Note: the PDK is modified. The flow below ran on IHP SG13G2 with a modified .lib file, in which the cells' delays, pin capacitances and power were randomly rescaled. The results are therefore not those of the original IHP SG13G2. The other PDK files (.lef, .gds, wire RC) are unchanged.

==> src/rtl/jpeg_pkg.sv <==
// Shared definitions for the JPEG stream sequencer.
//   jpeg_state_e : frame sequencing states
//   SOI_MARKER   : start-of-image marker word
//   EOI_MARKER   : end-of-image marker word
package jpeg_pkg;

  typedef enum logic [2:0] {
    ST_IDLE  = 3'd0,
    ST_SOI   = 3'd1,
    ST_HDR   = 3'd2,
    ST_SCAN  = 3'd3,
    ST_FLUSH = 3'd4,
    ST_EOI   = 3'd5
  } jpeg_state_e;

  localparam logic [15:0] SOI_MARKER = 16'hFFD8;
  localparam logic [15:0] EOI_MARKER = 16'hFFD9;

endpackage

==> src/rtl/jpeg_stream_sequencer.sv <==
// JPEG frame sequencer. It emits the SOI marker, then hdr_len header words
// read from an external ROM, then the byte-stuffed entropy stream coming back
// from an external byte_stuffer, and finally the EOI marker. It also counts
// the words emitted per frame.
//
// Handshake: on every link (scan, stuffer in, stuffer out, downstream), a word
// moves on a clock edge where the sender's ena and the receiver's rdy are both
// high. A sender that has raised ena keeps its data stable until the word moves.
//
// Ports
//   clk, rst          : clock, synchronous active-high reset
//   start, hdr_len    : begin a frame (accepted only in IDLE), header word count
//   hdr_addr/hdr_data : header ROM address out, combinational ROM word in
//   scan_ena/scan_last/scan_rdy : upstream entropy word handshake
//   st_*              : byte_stuffer control and data links
//   out_data/out_ena/out_rdy    : downstream word stream
//   busy, frame_done, frame_words : status; frame_done pulses once per frame
//   fsm_state         : current sequencing state, for observation
module jpeg_stream_sequencer
  import jpeg_pkg::*;
#(
  parameter int HDR_AW = 9,
  parameter int CNT_W  = 24
) (
  input  logic              clk,
  input  logic              rst,
  input  logic              start,
  input  logic [HDR_AW:0]   hdr_len,
  output logic [HDR_AW-1:0] hdr_addr,
  input  logic [15:0]       hdr_data,
  input  logic              scan_ena,
  input  logic              scan_last,
  output logic              scan_rdy,
  output logic              st_ena_in,
  input  logic              st_rdy_out,
  output logic              st_rdy_in,
  input  logic              st_ena_out,
  input  logic [15:0]       st_out,
  output logic              st_flush,
  input  logic              st_done,
  output logic              st_rst,
  output logic [15:0]       out_data,
  output logic              out_ena,
  input  logic              out_rdy,
  output logic              busy,
  output logic              frame_done,
  output logic [CNT_W-1:0]  frame_words,
  output jpeg_state_e       fsm_state
);

  localparam logic [HDR_AW:0] HDR_ONE = (HDR_AW+1)'(1);

  jpeg_state_e       state, state_nxt;
  logic [HDR_AW:0]   len_q;
  logic [HDR_AW:0]   hdr_cnt;
  logic [CNT_W-1:0]  word_cnt;
  logic              done_q;
  logic              out_xfer;

  // Counter that sticks at all-ones instead of wrapping.
  function automatic logic [CNT_W-1:0] sat_inc(input logic [CNT_W-1:0] v);
    return (v == {CNT_W{1'b1}}) ? v : v + CNT_W'(1);
  endfunction

  always_comb begin
    state_nxt = state;
    hdr_addr  = hdr_cnt[HDR_AW-1:0];
    out_data  = '0;
    out_ena   = 1'b0;
    scan_rdy  = 1'b0;
    st_ena_in = 1'b0;
    st_rdy_in = 1'b0;
    st_flush  = 1'b0;
    st_rst    = 1'b0;
    case (state)
      ST_IDLE: begin
        if (start) state_nxt = ST_SOI;
      end
      ST_SOI: begin
        out_data = SOI_MARKER;
        out_ena  = 1'b1;
        st_rst   = 1'b1;
        if (out_rdy) state_nxt = (len_q == '0) ? ST_SCAN : ST_HDR;
      end
      ST_HDR: begin
        out_data = hdr_data;
        out_ena  = 1'b1;
        if (out_rdy && (hdr_cnt == len_q - HDR_ONE)) state_nxt = ST_SCAN;
      end
      ST_SCAN: begin
        st_ena_in = scan_ena;
        scan_rdy  = st_rdy_out;
        st_rdy_in = out_rdy;
        out_data  = st_out;
        out_ena   = st_ena_out;
        if (scan_ena && st_rdy_out && scan_last) state_nxt = ST_FLUSH;
      end
      ST_FLUSH: begin
        // Upstream is closed; only drain what the stuffer still holds.
        st_flush  = 1'b1;
        st_rdy_in = out_rdy;
        out_data  = st_out;
        out_ena   = st_ena_out;
        if (st_done) state_nxt = ST_EOI;
      end
      ST_EOI: begin
        out_data = EOI_MARKER;
        out_ena  = 1'b1;
        if (out_rdy) state_nxt = ST_IDLE;
      end
      default: state_nxt = ST_IDLE;
    endcase
    // The state register only clears on the edge, so force the reset-time
    // outputs directly while rst is high.
    if (rst) begin
      state_nxt = ST_IDLE;
      out_ena   = 1'b0;
      scan_rdy  = 1'b0;
      st_ena_in = 1'b0;
      st_rdy_in = 1'b0;
      st_flush  = 1'b0;
      st_rst    = 1'b1;
    end
  end

  assign out_xfer = out_ena && out_rdy;

  always_ff @(posedge clk) begin
    if (rst) begin
      state       <= ST_IDLE;
      len_q       <= '0;
      hdr_cnt     <= '0;
      word_cnt    <= '0;
      frame_words <= '0;
      done_q      <= 1'b0;
    end else begin
      state  <= state_nxt;
      done_q <= 1'b0;
      if (state == ST_IDLE) begin
        if (start) begin
          len_q    <= hdr_len;
          hdr_cnt  <= '0;
          word_cnt <= '0;
        end
      end else begin
        if (out_xfer) word_cnt <= sat_inc(word_cnt);
        if (state == ST_HDR && out_xfer) hdr_cnt <= hdr_cnt + HDR_ONE;
        // The EOI word is included, so take the count it will have after
        // this transfer; frame_done and frame_words appear together.
        if (state == ST_EOI && out_xfer) begin
          done_q      <= 1'b1;
          frame_words <= sat_inc(word_cnt);
        end
      end
    end
  end

  assign busy       = (state != ST_IDLE) && !rst;
  assign frame_done = done_q && !rst;
  assign fsm_state  = state;

endmodule

==> config.mk <==
export PLATFORM = ihp-sg13g2
export DESIGN_NAME = jpeg_stream_sequencer
export DESIGN_NICKNAME = d
export VERILOG_FILES = /design/src/rtl/jpeg_pkg.sv /design/src/rtl/jpeg_stream_sequencer.sv
export SDC_FILE = /design/constraint.sdc
export NUM_CORES = 1
export LEC_CHECK = 0
export BUFFER_PORTS_ARGS = -buffer_cell sg13g2_buf_4
export CORE_MARGIN = 24
export CORE_UTILIZATION = 40
export DETAILED_ROUTE_END_ITERATION = 12
export LIB_FILES = /design/modified/sg13g2_stdcell_typ_1p20V_25C.lib
export PLACE_DENSITY_LB_ADDON = 0.12
export SYNTH_ARGS = -nofsm -noshare
export SYNTH_HDL_FRONTEND = slang
export SYNTH_SLANG_ARGS = --single-unit
==> constraint.sdc <==
create_clock -name clk -period 3.1 [get_ports clk]
set_input_delay 0.62 -clock clk [delete_from_list [all_inputs] [get_ports clk]]
set_output_delay 0.62 -clock clk [all_outputs]
set_load 0.02 [all_outputs]
==> ihp-sg13g2_excerpts/config.mk <==
# From ihp-sg13g2/config.mk (excerpt)
# The design's config.mk overrides what is set with ?=.
export DONT_USE_CELLS += \
sg13g2_lgcp_1 \
sg13g2_sighold \
sg13g2_slgcp_1 \
sg13g2_dfrbp_2
export CORE_MARGIN ?= 17.5
export PLACE_DENSITY ?= 0.65
export MIN_ROUTING_LAYER    ?= Metal2
export MAX_ROUTING_LAYER    ?= Metal5
==> ihp-sg13g2_excerpts/tech.lef <==
# From ihp-sg13g2/lef/sg13g2_tech.lef (excerpt)
LAYER Metal2
  TYPE ROUTING ;
  DIRECTION VERTICAL ;
  PITCH 0.48 ;
  WIDTH 0.20 ;
END Metal2
LAYER Metal3
  TYPE ROUTING ;
  DIRECTION HORIZONTAL ;
  PITCH 0.42 ;
  WIDTH 0.20 ;
END Metal3
LAYER Metal4
  TYPE ROUTING ;
  DIRECTION VERTICAL ;
  PITCH 0.48 ;
  WIDTH 0.20 ;
END Metal4
LAYER Metal5
  TYPE ROUTING ;
  DIRECTION HORIZONTAL ;
  PITCH 0.42 ;
  WIDTH 0.20 ;
END Metal5
# From ihp-sg13g2/lef/sg13g2_stdcell.lef (excerpt)
SITE CoreSite
  CLASS CORE ;
  SIZE 0.48 BY 3.78 ;
END CoreSite
==> ihp-sg13g2_excerpts/setRC.tcl <==
# From ihp-sg13g2/setRC.tcl (excerpt)
# kohm/um and pF/um, for estimates until the routed wires are extracted.
set_layer_rc -layer Metal2 -resistance 2.53519E-03 -capacitance 1.69121E-04
set_layer_rc -layer Metal3 -resistance 1.54329E-03 -capacitance 1.82832E-04
set_layer_rc -layer Metal4 -resistance 6.31424E-04 -capacitance 1.66454E-04
set_layer_rc -layer Metal5 -resistance 6.84051E-04 -capacitance 8.57431E-05
set_wire_rc -signal -resistance 2.07259E-03 -capacitance 1.73072E-04
set_wire_rc -clock -resistance 2.48603E-03 -capacitance 1.44812E-04
==> ihp-sg13g2_excerpts/modified/cells.lib <==
/* Modified .lib (not the original IHP SG13G2 values) */
/* An excerpt, not the whole library; the values are the modified ones that the flow read. It holds,
   for a selection of cell families, the type with the most total area after synthesis (run 1). Some
   cells of the worst setup path after synthesis (run 1) are included. Some of that path's arcs have
   their delay table, with only the index points near the path's slews and loads. Of an arc's
   conditions, only those that set its delay on the path are kept. The other tables are samples, cut
   to their first index points. Everything else is left out. */
/* /design/modified/sg13g2_stdcell_typ_1p20V_25C.lib (modified) */
library (sg13g2_stdcell_typ_1p20V_25C) {
  delay_model : table_lookup;
  capacitive_load_unit (1,pf);
  leakage_power_unit : "1pW";
  time_unit : "1ns";
  voltage_unit : "1V";
  input_threshold_pct_fall : 50;
  input_threshold_pct_rise : 50;
  nom_voltage : 1.2;
  output_threshold_pct_fall : 50;
  output_threshold_pct_rise : 50;
  slew_lower_threshold_pct_fall : 20;
  slew_lower_threshold_pct_rise : 20;
  slew_upper_threshold_pct_fall : 80;
  slew_upper_threshold_pct_rise : 80;
  power_lut_template (POWER_7x7ds1) {
    variable_1 : input_transition_time;
    variable_2 : total_output_net_capacitance;
  }
  lu_table_template (TIMING_DELAY_7x7ds1) {
    variable_1 : input_net_transition;
    variable_2 : total_output_net_capacitance;
  }
  power_lut_template (passive_POWER_7x1ds1) {
    variable_1 : input_transition_time;
  }
  cell (sg13g2_a21oi_1) {
    area : 9.072;
    cell_leakage_power : 188.887;
    pin (Y) {
      direction : "output";
      function : "!((A1*A2)+B1)";
      internal_power () {
        related_pin : "B1";
        rise_power (POWER_7x7ds1) {
          index_1 ("0.0186, 0.0966, 0.174");
          index_2 ("0.001, 0.0234");
          values ( \
            "0.00180792, 0.00216864", \
            "0.00176, 0.00196801", \
            "0.00188415, 0.00190629" \
          );
        }
      }
    }
    pin (A1) {
      direction : "input";
      capacitance : 0.00250155;
    }
    pin (A2) {
      direction : "input";
      capacitance : 0.00253108;
    }
    pin (B1) {
      direction : "input";
      capacitance : 0.00238898;
    }
  }
  cell (sg13g2_a21oi_2) {
    area : 14.5152;
    pin (Y) {
      direction : "output";
      function : "!((A1*A2)+B1)";
      timing () {
        related_pin : "A1";
        timing_sense : negative_unate;
        timing_type : combinational;
        cell_rise (TIMING_DELAY_7x7ds1) {
          index_1 ("0.0186, 0.0966");
          index_2 ("0.001, 0.0468, 0.078");
          values ( \
            "0.0576304, 0.241002, 0.363153", \
            "0.0908522, 0.284706, 0.407477" \
          );
        }
      }
    }
    pin (A1) {
      direction : "input";
      capacitance : 0.00482482;
    }
    pin (A2) {
      direction : "input";
      capacitance : 0.00504663;
    }
    pin (B1) {
      direction : "input";
      capacitance : 0.00468129;
    }
  }
  cell (sg13g2_and2_1) {
    area : 9.072;
    cell_leakage_power : 324.76;
    pin (X) {
      direction : "output";
      function : "(A*B)";
      timing () {
        related_pin : "A";
        timing_sense : positive_unate;
        timing_type : combinational;
        cell_rise (TIMING_DELAY_7x7ds1) {
          index_1 ("0.0186, 0.0966, 0.174");
          index_2 ("0.001, 0.0234");
          values ( \
            "0.0961314, 0.195869", \
            "0.142806, 0.243955", \
            "0.173436, 0.275783" \
          );
        }
      }
    }
    pin (A) {
      direction : "input";
      capacitance : 0.00205947;
    }
    pin (B) {
      direction : "input";
      capacitance : 0.00205426;
    }
  }
  cell (sg13g2_buf_1) {
    area : 7.2576;
    cell_leakage_power : 180.92;
    pin (X) {
      direction : "output";
      function : "A";
    }
    pin (A) {
      direction : "input";
      capacitance : 0.00235393;
    }
  }
  cell (sg13g2_buf_4) {
    area : 14.5152;
    pin (X) {
      direction : "output";
      function : "A";
      timing () {
        related_pin : "A";
        timing_sense : positive_unate;
        timing_type : combinational;
        cell_fall (TIMING_DELAY_7x7ds1) {
          index_1 ("0.174, 0.3294, 0.6408");
          index_2 ("0.001, 0.0936, 0.156");
          values ( \
            "0.216673, 0.333769, 0.395605", \
            "0.277781, 0.403304, 0.465354", \
            "0.358525, 0.50029, 0.563997" \
          );
        }
      }
    }
    pin (A) {
      direction : "input";
      capacitance : 0.00385024;
    }
  }
  cell (sg13g2_dfrbpq_1) {
    area : 48.9888;
    cell_leakage_power : 724.933;
    pin (Q) {
      direction : "output";
      function : "IQ";
      timing () {
        related_pin : "CLK";
        timing_sense : non_unate;
        timing_type : rising_edge;
        cell_rise (TIMING_DELAY_7x7ds1) {
          index_1 ("0.0186, 0.0966, 0.174");
          index_2 ("0.001, 0.0234");
          values ( \
            "0.276672, 0.392154", \
            "0.343173, 0.459673", \
            "0.388607, 0.504892" \
          );
        }
      }
    }
    pin (CLK) {
      direction : "input";
      capacitance : 0.00252041;
      internal_power () {
        rise_power (passive_POWER_7x1ds1) {
          index_1 ("0.0186, 0.0966, 0.174");
          values ( \
            "0.0111573, 0.0107671, 0.0107938" \
          );
        }
      }
    }
    pin (D) {
      direction : "input";
      capacitance : 0.00129185;
    }
    pin (RESET_B) {
      direction : "input";
      capacitance : 0.00462886;
    }
    ff (IQ,IQN) {
      clear : "RESET_B'";
      clocked_on : "CLK";
      next_state : "D";
    }
  }
  cell (sg13g2_inv_1) {
    area : 5.4432;
    cell_leakage_power : 115.296;
    pin (Y) {
      direction : "output";
      function : "!(A)";
      timing () {
        related_pin : "A";
        timing_sense : negative_unate;
        timing_type : combinational;
        cell_rise (TIMING_DELAY_7x7ds1) {
          index_1 ("0.0186, 0.0966");
          index_2 ("0.001, 0.0234");
          values ( \
            "0.0351656, 0.145174", \
            "0.0681151, 0.217818" \
          );
        }
      }
    }
    pin (A) {
      direction : "input";
      capacitance : 0.00229396;
    }
  }
  cell (sg13g2_mux2_1) {
    area : 18.144;
    cell_leakage_power : 591.214;
    pin (X) {
      direction : "output";
      function : "(!S*A0)+(S*A1)";
      timing () {
        related_pin : "A0";
        timing_sense : positive_unate;
        timing_type : combinational;
        cell_rise (TIMING_DELAY_7x7ds1) {
          index_1 ("0.0186, 0.0966");
          index_2 ("0.001, 0.0234, 0.039");
          values ( \
            "0.113533, 0.215019, 0.278809", \
            "0.164568, 0.266532, 0.330461" \
          );
        }
      }
    }
    pin (A0) {
      direction : "input";
      capacitance : 0.00228005;
    }
    pin (A1) {
      direction : "input";
      capacitance : 0.00236538;
    }
    pin (S) {
      direction : "input";
      capacitance : 0.00414125;
    }
  }
  cell (sg13g2_nand2_1) {
    area : 7.2576;
    cell_leakage_power : 140.555;
    pin (Y) {
      direction : "output";
      function : "!(A*B)";
    }
    pin (A) {
      direction : "input";
      capacitance : 0.00251076;
    }
    pin (B) {
      direction : "input";
      capacitance : 0.00259096;
    }
  }
  cell (sg13g2_nand4_1) {
    area : 10.8864;
    pin (Y) {
      direction : "output";
      function : "!(A*B*C*D)";
      timing () {
        related_pin : "C";
        timing_sense : negative_unate;
        timing_type : combinational;
        cell_fall (TIMING_DELAY_7x7ds1) {
          index_1 ("0.0186, 0.0966, 0.174");
          index_2 ("0.001, 0.0234");
          values ( \
            "0.159963, 0.51937", \
            "0.211777, 0.579946", \
            "0.247981, 0.632603" \
          );
        }
      }
    }
    pin (A) {
      direction : "input";
      capacitance : 0.0024978;
    }
    pin (B) {
      direction : "input";
      capacitance : 0.002619;
    }
    pin (C) {
      direction : "input";
      capacitance : 0.00263529;
    }
    pin (D) {
      direction : "input";
      capacitance : 0.00260943;
    }
  }
  cell (sg13g2_nor2_1) {
    area : 7.2576;
    cell_leakage_power : 194.041;
    pin (Y) {
      direction : "output";
      function : "!(A+B)";
    }
    pin (A) {
      direction : "input";
      capacitance : 0.00215888;
    }
    pin (B) {
      direction : "input";
      capacitance : 0.00207253;
    }
  }
  cell (sg13g2_nor3_2) {
    area : 16.3296;
    pin (Y) {
      direction : "output";
      function : "!(A+B+C)";
      timing () {
        related_pin : "C";
        timing_sense : negative_unate;
        timing_type : combinational;
        cell_rise (TIMING_DELAY_7x7ds1) {
          index_1 ("0.0186, 0.0966, 0.174");
          index_2 ("0.001, 0.0468, 0.078");
          values ( \
            "0.0504647, 0.276343, 0.425927", \
            "0.0757849, 0.308295, 0.45866", \
            "0.0913323, 0.341658, 0.491962" \
          );
        }
      }
    }
    pin (A) {
      direction : "input";
      capacitance : 0.00408938;
    }
    pin (B) {
      direction : "input";
      capacitance : 0.00408378;
    }
    pin (C) {
      direction : "input";
      capacitance : 0.00395601;
    }
  }
  cell (sg13g2_o21ai_1) {
    area : 9.072;
    cell_leakage_power : 315.334;
    pin (Y) {
      direction : "output";
      function : "!((A1+A2)*B1)";
      timing () {
        related_pin : "B1";
        timing_sense : negative_unate;
        timing_type : combinational;
        when : "(!A1 * A2)";
        cell_rise (TIMING_DELAY_7x7ds1) {
          index_1 ("0.0186, 0.0966, 0.174");
          index_2 ("0.001, 0.0234");
          values ( \
            "0.0314536, 0.124636", \
            "0.0599904, 0.176707", \
            "0.0750148, 0.22014" \
          );
        }
      }
      internal_power () {
        related_pin : "B1";
        rise_power (POWER_7x7ds1) {
          index_1 ("0.0186, 0.0966, 0.174");
          index_2 ("0.001, 0.0234");
          values ( \
            "0.00214041, 0.00278949", \
            "0.00194658, 0.00249118", \
            "0.00213398, 0.00230836" \
          );
        }
      }
    }
    pin (A1) {
      direction : "input";
      capacitance : 0.00256238;
    }
    pin (A2) {
      direction : "input";
      capacitance : 0.00253886;
    }
    pin (B1) {
      direction : "input";
      capacitance : 0.00243932;
    }
  }
  cell (sg13g2_or2_1) {
    area : 9.072;
    cell_leakage_power : 182.683;
    pin (X) {
      direction : "output";
      function : "(A+B)";
      timing () {
        related_pin : "A";
        timing_sense : positive_unate;
        timing_type : combinational;
        cell_rise (TIMING_DELAY_7x7ds1) {
          index_1 ("0.0186, 0.0966");
          index_2 ("0.001, 0.0234, 0.039");
          values ( \
            "0.0834227, 0.181065, 0.245346", \
            "0.138425, 0.236841, 0.301201" \
          );
        }
      }
    }
    pin (A) {
      direction : "input";
      capacitance : 0.00190094;
    }
    pin (B) {
      direction : "input";
      capacitance : 0.00176878;
    }
  }
  cell (sg13g2_tiehi) {
    area : 7.2576;
    cell_leakage_power : 157.94;
    pin (L_HI) {
      direction : "output";
      function : "1";
    }
  }
  cell (sg13g2_xnor2_1) {
    area : 14.5152;
    cell_leakage_power : 453.807;
    pin (Y) {
      direction : "output";
      function : "!(A^B)";
      timing () {
        related_pin : "A";
        timing_sense : non_unate;
        timing_type : combinational;
        cell_rise (TIMING_DELAY_7x7ds1) {
          index_1 ("0.0186, 0.0966, 0.174");
          index_2 ("0.001, 0.0234, 0.039");
          values ( \
            "0.08377, 0.287079, 0.425574", \
            "0.126184, 0.336618, 0.475674", \
            "0.152533, 0.379405, 0.519662" \
          );
        }
      }
    }
    pin (A) {
      direction : "input";
      capacitance : 0.00601532;
    }
    pin (B) {
      direction : "input";
      capacitance : 0.00544449;
    }
  }
}
(results with the modified .lib)
; ---- Use of the excerpt's cells after synthesis (run 1)
[synth_cell_usage]
columns = cell_type, count, total_area_um2
row1 = dfrbpq_1, 72, 3527.2
row2 = o21ai_1, 73, 662.3
row3 = a21oi_1, 57, 517.1
row4 = nor2_1, 64, 464.5
row5 = nand2_1, 58, 420.9
row6 = buf_1, 46, 333.8
row7 = xnor2_1, 19, 275.8
row8 = nand4_1, 19, 206.8
row9 = and2_1, 16, 145.2
row10 = mux2_1, 8, 145.2
row11 = or2_1, 15, 136.1
row12 = buf_4, 4, 58.1
row13 = inv_1, 9, 49.0
row14 = nor3_2, 1, 16.3
row15 = a21oi_2, 1, 14.5
row16 = tiehi, 1, 7.3
row17 = other types (21), 146, 1610.5
row18 = all cells, 609, 8590.5

; ---- Slew, load and delay along the worst setup path after synthesis (run 1)
; Ideal clock, no wire load.
[synth_launch]
path_kind = register to register
launch_clock_arrival_ns = 0.0000
[synth_arcs]
columns = cell_type, arc, edge_in_out, input_transition_ns, fanout, load_pF, cell_delay_ns
row1 = dfrbpq_1, CLK -> Q, rise -> rise, 0.0000, 1, 0.0091, 0.3023
row2 = buf_8, A -> X, rise -> rise, 0.0851, 7, 0.0214, 0.1674
row3 = nand4_1, C -> Y, rise -> fall, 0.0474, 1, 0.0027, 0.2062
row4 = buf_2, A -> X, fall -> fall, 0.1782, 5, 0.0137, 0.2436
row5 = nor3_2, C -> Y, fall -> rise, 0.0690, 1, 0.0091, 0.1073
row6 = buf_8, A -> X, rise -> rise, 0.1310, 10, 0.0262, 0.1997
row7 = nand4_1, D -> Y, rise -> fall, 0.0551, 1, 0.0037, 0.2355
row8 = buf_4, A -> X, fall -> fall, 0.1918, 5, 0.0182, 0.2457
row9 = buf_8, A -> X, fall -> fall, 0.0623, 10, 0.0249, 0.1607
row10 = o21ai_1, B1 -> Y, fall -> rise, 0.0458, 1, 0.0052, 0.0603
row11 = nand2_2, B -> Y, rise -> fall, 0.1273, 1, 0.0049, 0.1470
row12 = a21oi_2, A1 -> Y, fall -> rise, 0.0791, 1, 0.0013, 0.0846
[synth_path_end]
arrival_ns = 2.1602
required_time_ns = 2.8644
path_slack_ns = 0.7042

(results with the modified .lib)
==> flow_metrics.env, run 1 <==
export IMPL_status="finished with violations"
export IMPL_violations="fanout limit"
export IMPL_fin_cells=815
export IMPL_num_rows=38
export IMPL_crit_path_end_kind="primary output"
export IMPL_wire_per_inst_um=25.3
export IMPL_worstMarginPinSlew_ns=0.453
export IMPL_firstDrtPassIters=5
export IMPL_grt_overflow=0
export IMPL_die_w_um=195
export IMPL_drc=0
export IMPL_p_leak_nw=1670
export IMPL_dp_cells=790
export IMPL_clk_pin_slew_worst_paths_ns=0.06
export IMPL_ios=111
export IMPL_start_util_pct=40.9
export IMPL_dieArea_mm2=0.0379
export IMPL_ys_ff_latch=72
export IMPL_clkSinkCount=72
export IMPL_route_metal3_wl_mm=8.12
export IMPL_drv_fanout=1
export IMPL_critPathMaxStageDelay_ns=0.45
export IMPL_num_tap_cells=0
export IMPL_critPathKind="flip-flop to primary output"
export IMPL_grt_start_max_net_pins=17
export IMPL_ys_seq_area_share_pct=41.1
export IMPL_nets=860
export IMPL_yosysUniqueCellTypes=37
export IMPL_drt_first_iter_violations=194
export IMPL_crit_path_max_fanout=8
export IMPL_vias=4693
export IMPL_fin_crit_sh_pct=94.5
export IMPL_diodes=0
export IMPL_cp_slowest_cell="dfrbpq_1"
export IMPL_io_buffers=110
export IMPL_cp_top_family="buffers and inverters"
export IMPL_peakVddDrop_mv=15.3
export IMPL_swShare_pct=17.7
export IMPL_cts_htree_levels=4
export IMPL_clkPwrFrac_pct=42.9
export IMPL_die_y_um=195
export IMPL_hold_viol_final=0
export IMPL_yosys_warnings=1
export IMPL_path_buf_inv=3
export IMPL_drive_gt1_share_pct=18.5
export IMPL_required_ns=2.48
export IMPL_hp_class="primary input to flip-flop"
export IMPL_maxCapViolCount=0
export IMPL_rsz0062_at_grt="true"
export IMPL_avgSynthCellArea_um2=14.1
export IMPL_drt_wl_total_mm=20.6
export IMPL_critPathArrivalTime_ns=2.31
export IMPL_grt_pass1_wl_mm=32.3
export IMPL_clock_skew_ns=0.00750
export IMPL_core_mm2=0.0210
export IMPL_cts_buffers=17
export IMPL_gp_congestion=0.538
export IMPL_multi_input_area_mm2=0.00436
export IMPL_total_power_mw=2.80
export IMPL_powerDensity_mw_per_mm2=245
export IMPL_ff_latch_area_mm2=0.00353
export IMPL_gr_usage_all_layers_pct=7.37
export IMPL_start_kind="flip-flop"
export IMPL_cts_root_buffer="buf_8"
export IMPL_clock_fmax_ghz=0.342
export IMPL_cts_tree="done"
export IMPL_relSlewSlack_pct=81.9
export IMPL_pwr_share_comb_pct=11.1
export IMPL_layout_min_cycle_time_ns=2.93
export IMPL_post_cts_repair_setup_buffers=0
export IMPL_wl_metal2_mm=11.9
export IMPL_final_antenna_net_count=0
export IMPL_grt_pass1_vias=4720
export IMPL_via_per_inst=5.76
export IMPL_syn_area_mm2=0.00859
export IMPL_slew_violations=0
export IMPL_final_util_pct=54.2
export IMPL_setup_viol=0
export IMPL_power_frac_seq_pct=46.0
export IMPL_clk_path_buf_depth=2
export IMPL_p_sw_mw=0.494
export IMPL_final_fill_count=1217
export IMPL_dr_wl_metal4_um=532
export IMPL_antenna_found_initial=0
export IMPL_area_growth_pct=32.6
export IMPL_worstSkewPairLatency_ns=0.58
export IMPL_p_int_mw=2.30
export IMPL_crit_chain="buf_1 -> buf_2 -> a21oi_1 -> or2_1 -> o21ai_1 -> buf_4"
export IMPL_syn_inst=609
export IMPL_dp_hpwl_mm=16.8
export IMPL_synthFlopType="dfrbpq_1"
## layout make-up
cell class,count,area share [%]
tie cells,72,4.59
flip-flops and latches,72,31.0
multi-input cells,458,38.3
clock buffers,25,7.21
inverters,11,0.589
repair buffers,177,18.4
## cell families (layout without fill, tap and decap cells)
family	Yosys count	in the layout	synth area share (%)
XOR/XNOR	32	32	5.41
multiplexers	8	8	1.69
flip-flops	72	72	41.1
AND/OR/NAND/NOR	265	265	26.8
other	1	72	0.0845
AO/OA/AOI/OAI	153	153	16.8
buffers and inverters	78	213	8.15
## power groups by stage
stage	Combinational, mW	Sequential, mW	Clock [mW]
finish	0.311	1.29	1.20
global route	0.346	1.29	1.27
CTS	0.311	1.29	1.22
detailed placement	0.309	1.31	0
global placement	0.304	1.31	0
floorplan	0.169	1.31	0
## path summary, 6_finish.rpt
path,startpoint,slack [ns],endpoint,cells after the start
worst max register to register,word_cnt[11],0.29,frame_words[2],7
worst max-delay path,fsm_state[2],0.17,out_data[4],6
worst min register to register,frame_words[0],0.54,frame_words[0],2
worst min-delay path,rst,0.28,len_q[8],2
## repair_timing
action	4_1_cts	5_1_grt
gates resized for setup	0	7
hold buffers	0	0
setup endpoints to repair	0	10
## cells in the final DEF (no fill, tap or decap), types with 25 or more instances in the layout
master    instances
tiehi            72
buf_1            61
nor3_1           26
o21ai_1          73
nor2_1           62
nand2_1          58
nand3_1          25
dfrbpq_1         72
buf_4           110
a21oi_1          57
## layer usage
| layer | global-route usage [%] | part of all wire (%) |
|---|---|---|
| Metal2 | 20.1 | 58 |
| Metal3 | 10.5 | 39 |
| Metal4 | 0 | 2.6 |
| Metal5 | 0 | 0.25 |
## synthesized netlist by cell type (6+ instances only)
library cell	number	area (um2)
dfrbpq_1	72	3530
mux2_1	8	145
nor2_1	64	464
inv_1	9	49.0
nor2b_1	19	172
nand2_1	58	421
xor2_1	13	189
xnor2_1	19	276
o21ai_1	73	662
buf_2	11	99.8
nand4_1	19	207
or2_1	15	136
a21oi_1	57	517
a22oi_1	18	195
buf_1	46	334
nand3_1	25	227
nor3_1	26	236
buf_8	6	142
and2_1	16	145
## flip-flops by register name, summed over array words and instances, names as in the netlist
register	count
frame_words	24
word_cnt	24
hdr_cnt	10
len_q	10
fsm_state	3
done_q	1
## through the flow
step	hold slack (ns)	setup TNS (ns)	instance area (um2)	setup WS (ns)
final	0.277	0	11400	0.172
after global routing	0.236	-0.0253	11400	-0.0253
after CTS	0.251	0	11400	0.00772
after detailed placement	0.521	0	10600	0.347
after global placement	0.514	0	10600	0.329
after floorplan	0.489	0	9110	0.704
(Power assumes the default switching activity.)
==> inputs of run 2 (changes only) <==
--- a/config.mk
+++ b/config.mk
@@ -6,6 +6,8 @@
 export NUM_CORES = 1
 export LEC_CHECK = 0
 export BUFFER_PORTS_ARGS = -buffer_cell sg13g2_buf_4
+export CELL_PAD_IN_SITES_DETAIL_PLACEMENT = 1
+export CELL_PAD_IN_SITES_GLOBAL_PLACEMENT = 1
 export CORE_MARGIN = 24
 export CORE_UTILIZATION = 40
 export DETAILED_ROUTE_END_ITERATION = 12
(results with the modified .lib)
==> flow_metrics.env, run 2 (synthesis gave the netlist of run 1 again) <==
export IMPL_tns_ns=0
export IMPL_core_mm2=0.0210
export IMPL_vias=4677
export IMPL_swShare_pct=17.9
export IMPL_setup_viol=0
export IMPL_clock_skew_ns=0.00577
export IMPL_p_leak_nw=1450
export IMPL_violations="fanout limit"
export IMPL_critPathMaxStageDelay_ns=0.42
export IMPL_gr_usage_all_layers_pct=7.75
export IMPL_die_y_um=195
export IMPL_crit_chain="buf_2 -> buf_2 -> buf_2 -> a21oi_1 -> o21ai_1 -> buf_4"
export IMPL_grt_start_max_net_pins=17
export IMPL_grt_overflow=0
export IMPL_num_tap_cells=0
export IMPL_peakVddDrop_mv=5.02
export IMPL_start_util_pct=40.9
export IMPL_drt_wl_total_mm=22.0
export IMPL_fin_crit_sh_pct=94.0
export IMPL_clkPwrFrac_pct=42.9
export IMPL_reg_top3="frame_words: 24 flops, word_cnt: 24 flops"
export IMPL_layout_min_cycle_time_ns=2.91
export IMPL_mostFrequentLayoutCell="buf_4"
export IMPL_maxCapViolCount=0
export IMPL_powerDensity_mw_per_mm2=245
export IMPL_fin_hold_ws_ns=0.303
export IMPL_crit_path_end_kind="primary output"
export IMPL_firstDrtPassIters=4
export IMPL_cp_slowest_cell="dfrbpq_2"
export IMPL_slew_violations=0
export IMPL_area_growth_pct=33.1
export IMPL_dp_hpwl_mm=18.0
export IMPL_critPathArrivalTime_ns=2.29
export IMPL_hp_class="primary input to flip-flop"
export IMPL_num_rows=38
export IMPL_relSlewSlack_pct=82.1
export IMPL_power_frac_seq_pct=45.9
export IMPL_via_per_inst=5.77
export IMPL_hold_viol_final=0
export IMPL_io_buffers=110
export IMPL_die_w_um=195
export IMPL_cts_tree="done"
export IMPL_gp_congestion=0.564
export IMPL_clk_path_buf_depth=2
export IMPL_cp_top_family="buffers and inverters"
export IMPL_clkSinkCount=72
export IMPL_final_fill_count=1498
export IMPL_fin_cells=810
export IMPL_cts_buffers=17
export IMPL_status="finished with violations"
export IMPL_final_antenna_net_count=0
export IMPL_p_sw_mw=0.501
export IMPL_ios=111
export IMPL_crit_path_max_fanout=8
export IMPL_required_ns=2.48
export IMPL_nets=855
export IMPL_dieArea_mm2=0.0379
export IMPL_drive_gt1_share_pct=19.6
export IMPL_p_int_mw=2.30
export IMPL_mostFrequentLayoutCells="buf_4, o21ai_1, tiehi, dfrbpq_1, nor2_1"
export IMPL_start_kind="flip-flop"
export IMPL_path_buf_inv=4
export IMPL_final_util_pct=54.4
export IMPL_pwr_share_comb_pct=11.1
export IMPL_grt_pass1_vias=4910
export IMPL_critPathMostFrequentCell="buf_2"
export IMPL_critPathKind="flip-flop to primary output"
export IMPL_worstSkewPairLatency_ns=0.57
export IMPL_dp_cells=783
export IMPL_diodes=0
export IMPL_clk_pin_slew_worst_paths_ns=0.06
export IMPL_drt_first_iter_violations=212
export IMPL_wire_per_inst_um=27.2
export IMPL_total_power_mw=2.80
export IMPL_cts_root_buffer="buf_8"
export IMPL_antenna_found_initial=0
export IMPL_cts_htree_levels=4
export IMPL_drv_fanout=1
export IMPL_grt_pass1_wl_mm=34.0
export IMPL_drc=0
export IMPL_clock_fmax_ghz=0.343
export IMPL_worstMarginPinSlew_ns=0.449
[run 2: power groups by stage]
| stage | Sequential [mW] | Combinational, mW | Clock, mW |
|---|---|---|---|
| 3_5_place_dp | 1.31 | 0.309 | 0 |
| 3_3_place_gp | 1.31 | 0.299 | 0 |
| 2_1_floorplan | 1.31 | 0.169 | 0 |
| 5_1_grt | 1.29 | 0.345 | 1.28 |
| 6_report | 1.29 | 0.312 | 1.20 |
| 4_1_cts | 1.29 | 0.312 | 1.23 |
[run 2: area by class of cell]
class                   instances  area, um2  share of cell area [%]
clock buffers                  25        822                    7.19
inverters                      11       67.1                   0.587
multi-input cells             458       4360                    38.2
flip-flops and latches         72       3530                    30.9
tie cells                      72        523                    4.57
repair buffers                172       2130                    18.6
[run 2: worst register-to-register path, stage by stage (launching register included)]
cell	delay, ns
dfrbpq_1	0.34
buf_1	0.32
nand3_1	0.40
buf_1	0.40
nor4_1	0.22
nand4_1	0.46
buf_1	0.27
o21ai_1	0.13
a21oi_1	0.11
[run 2: per-layer routing]
layer   wire length [um]  track usage, %  vias to the layer above
Metal5                 0               0                        -
Metal4               286               0                        0
Metal2             12700            20.4                     2159
Metal1                 -               -                     2469
Metal3              9040            11.6                       49
[run 2: final timing paths]
check | start | end | slack (ns) | cells after the start
min reg2reg | frame_words[11] | frame_words[11] | 0.54 | 2
max | fsm_state[0] | out_data[2] | 0.19 | 6
min | rst | len_q[8] | 0.30 | 2
max reg2reg | word_cnt[0] | word_cnt[19] | 0.20 | 8
[run 2: stage by stage]
step                setup slack, ns  instance area [um2]
floorplan                     0.704                 9110
global placement              0.340                10500
detailed placement            0.299                10500
CTS                          0.0240                11400
global route                -0.0332                11400
finish                        0.186                11400
[run 2: repair_timing]
action	4_1_cts	5_1_grt
setup buffers	0	2
hold buffers	0	0
cloned	0	0
gates resized for setup	6	9
endpoints found under the setup margin	9	23
pin swaps	0	2
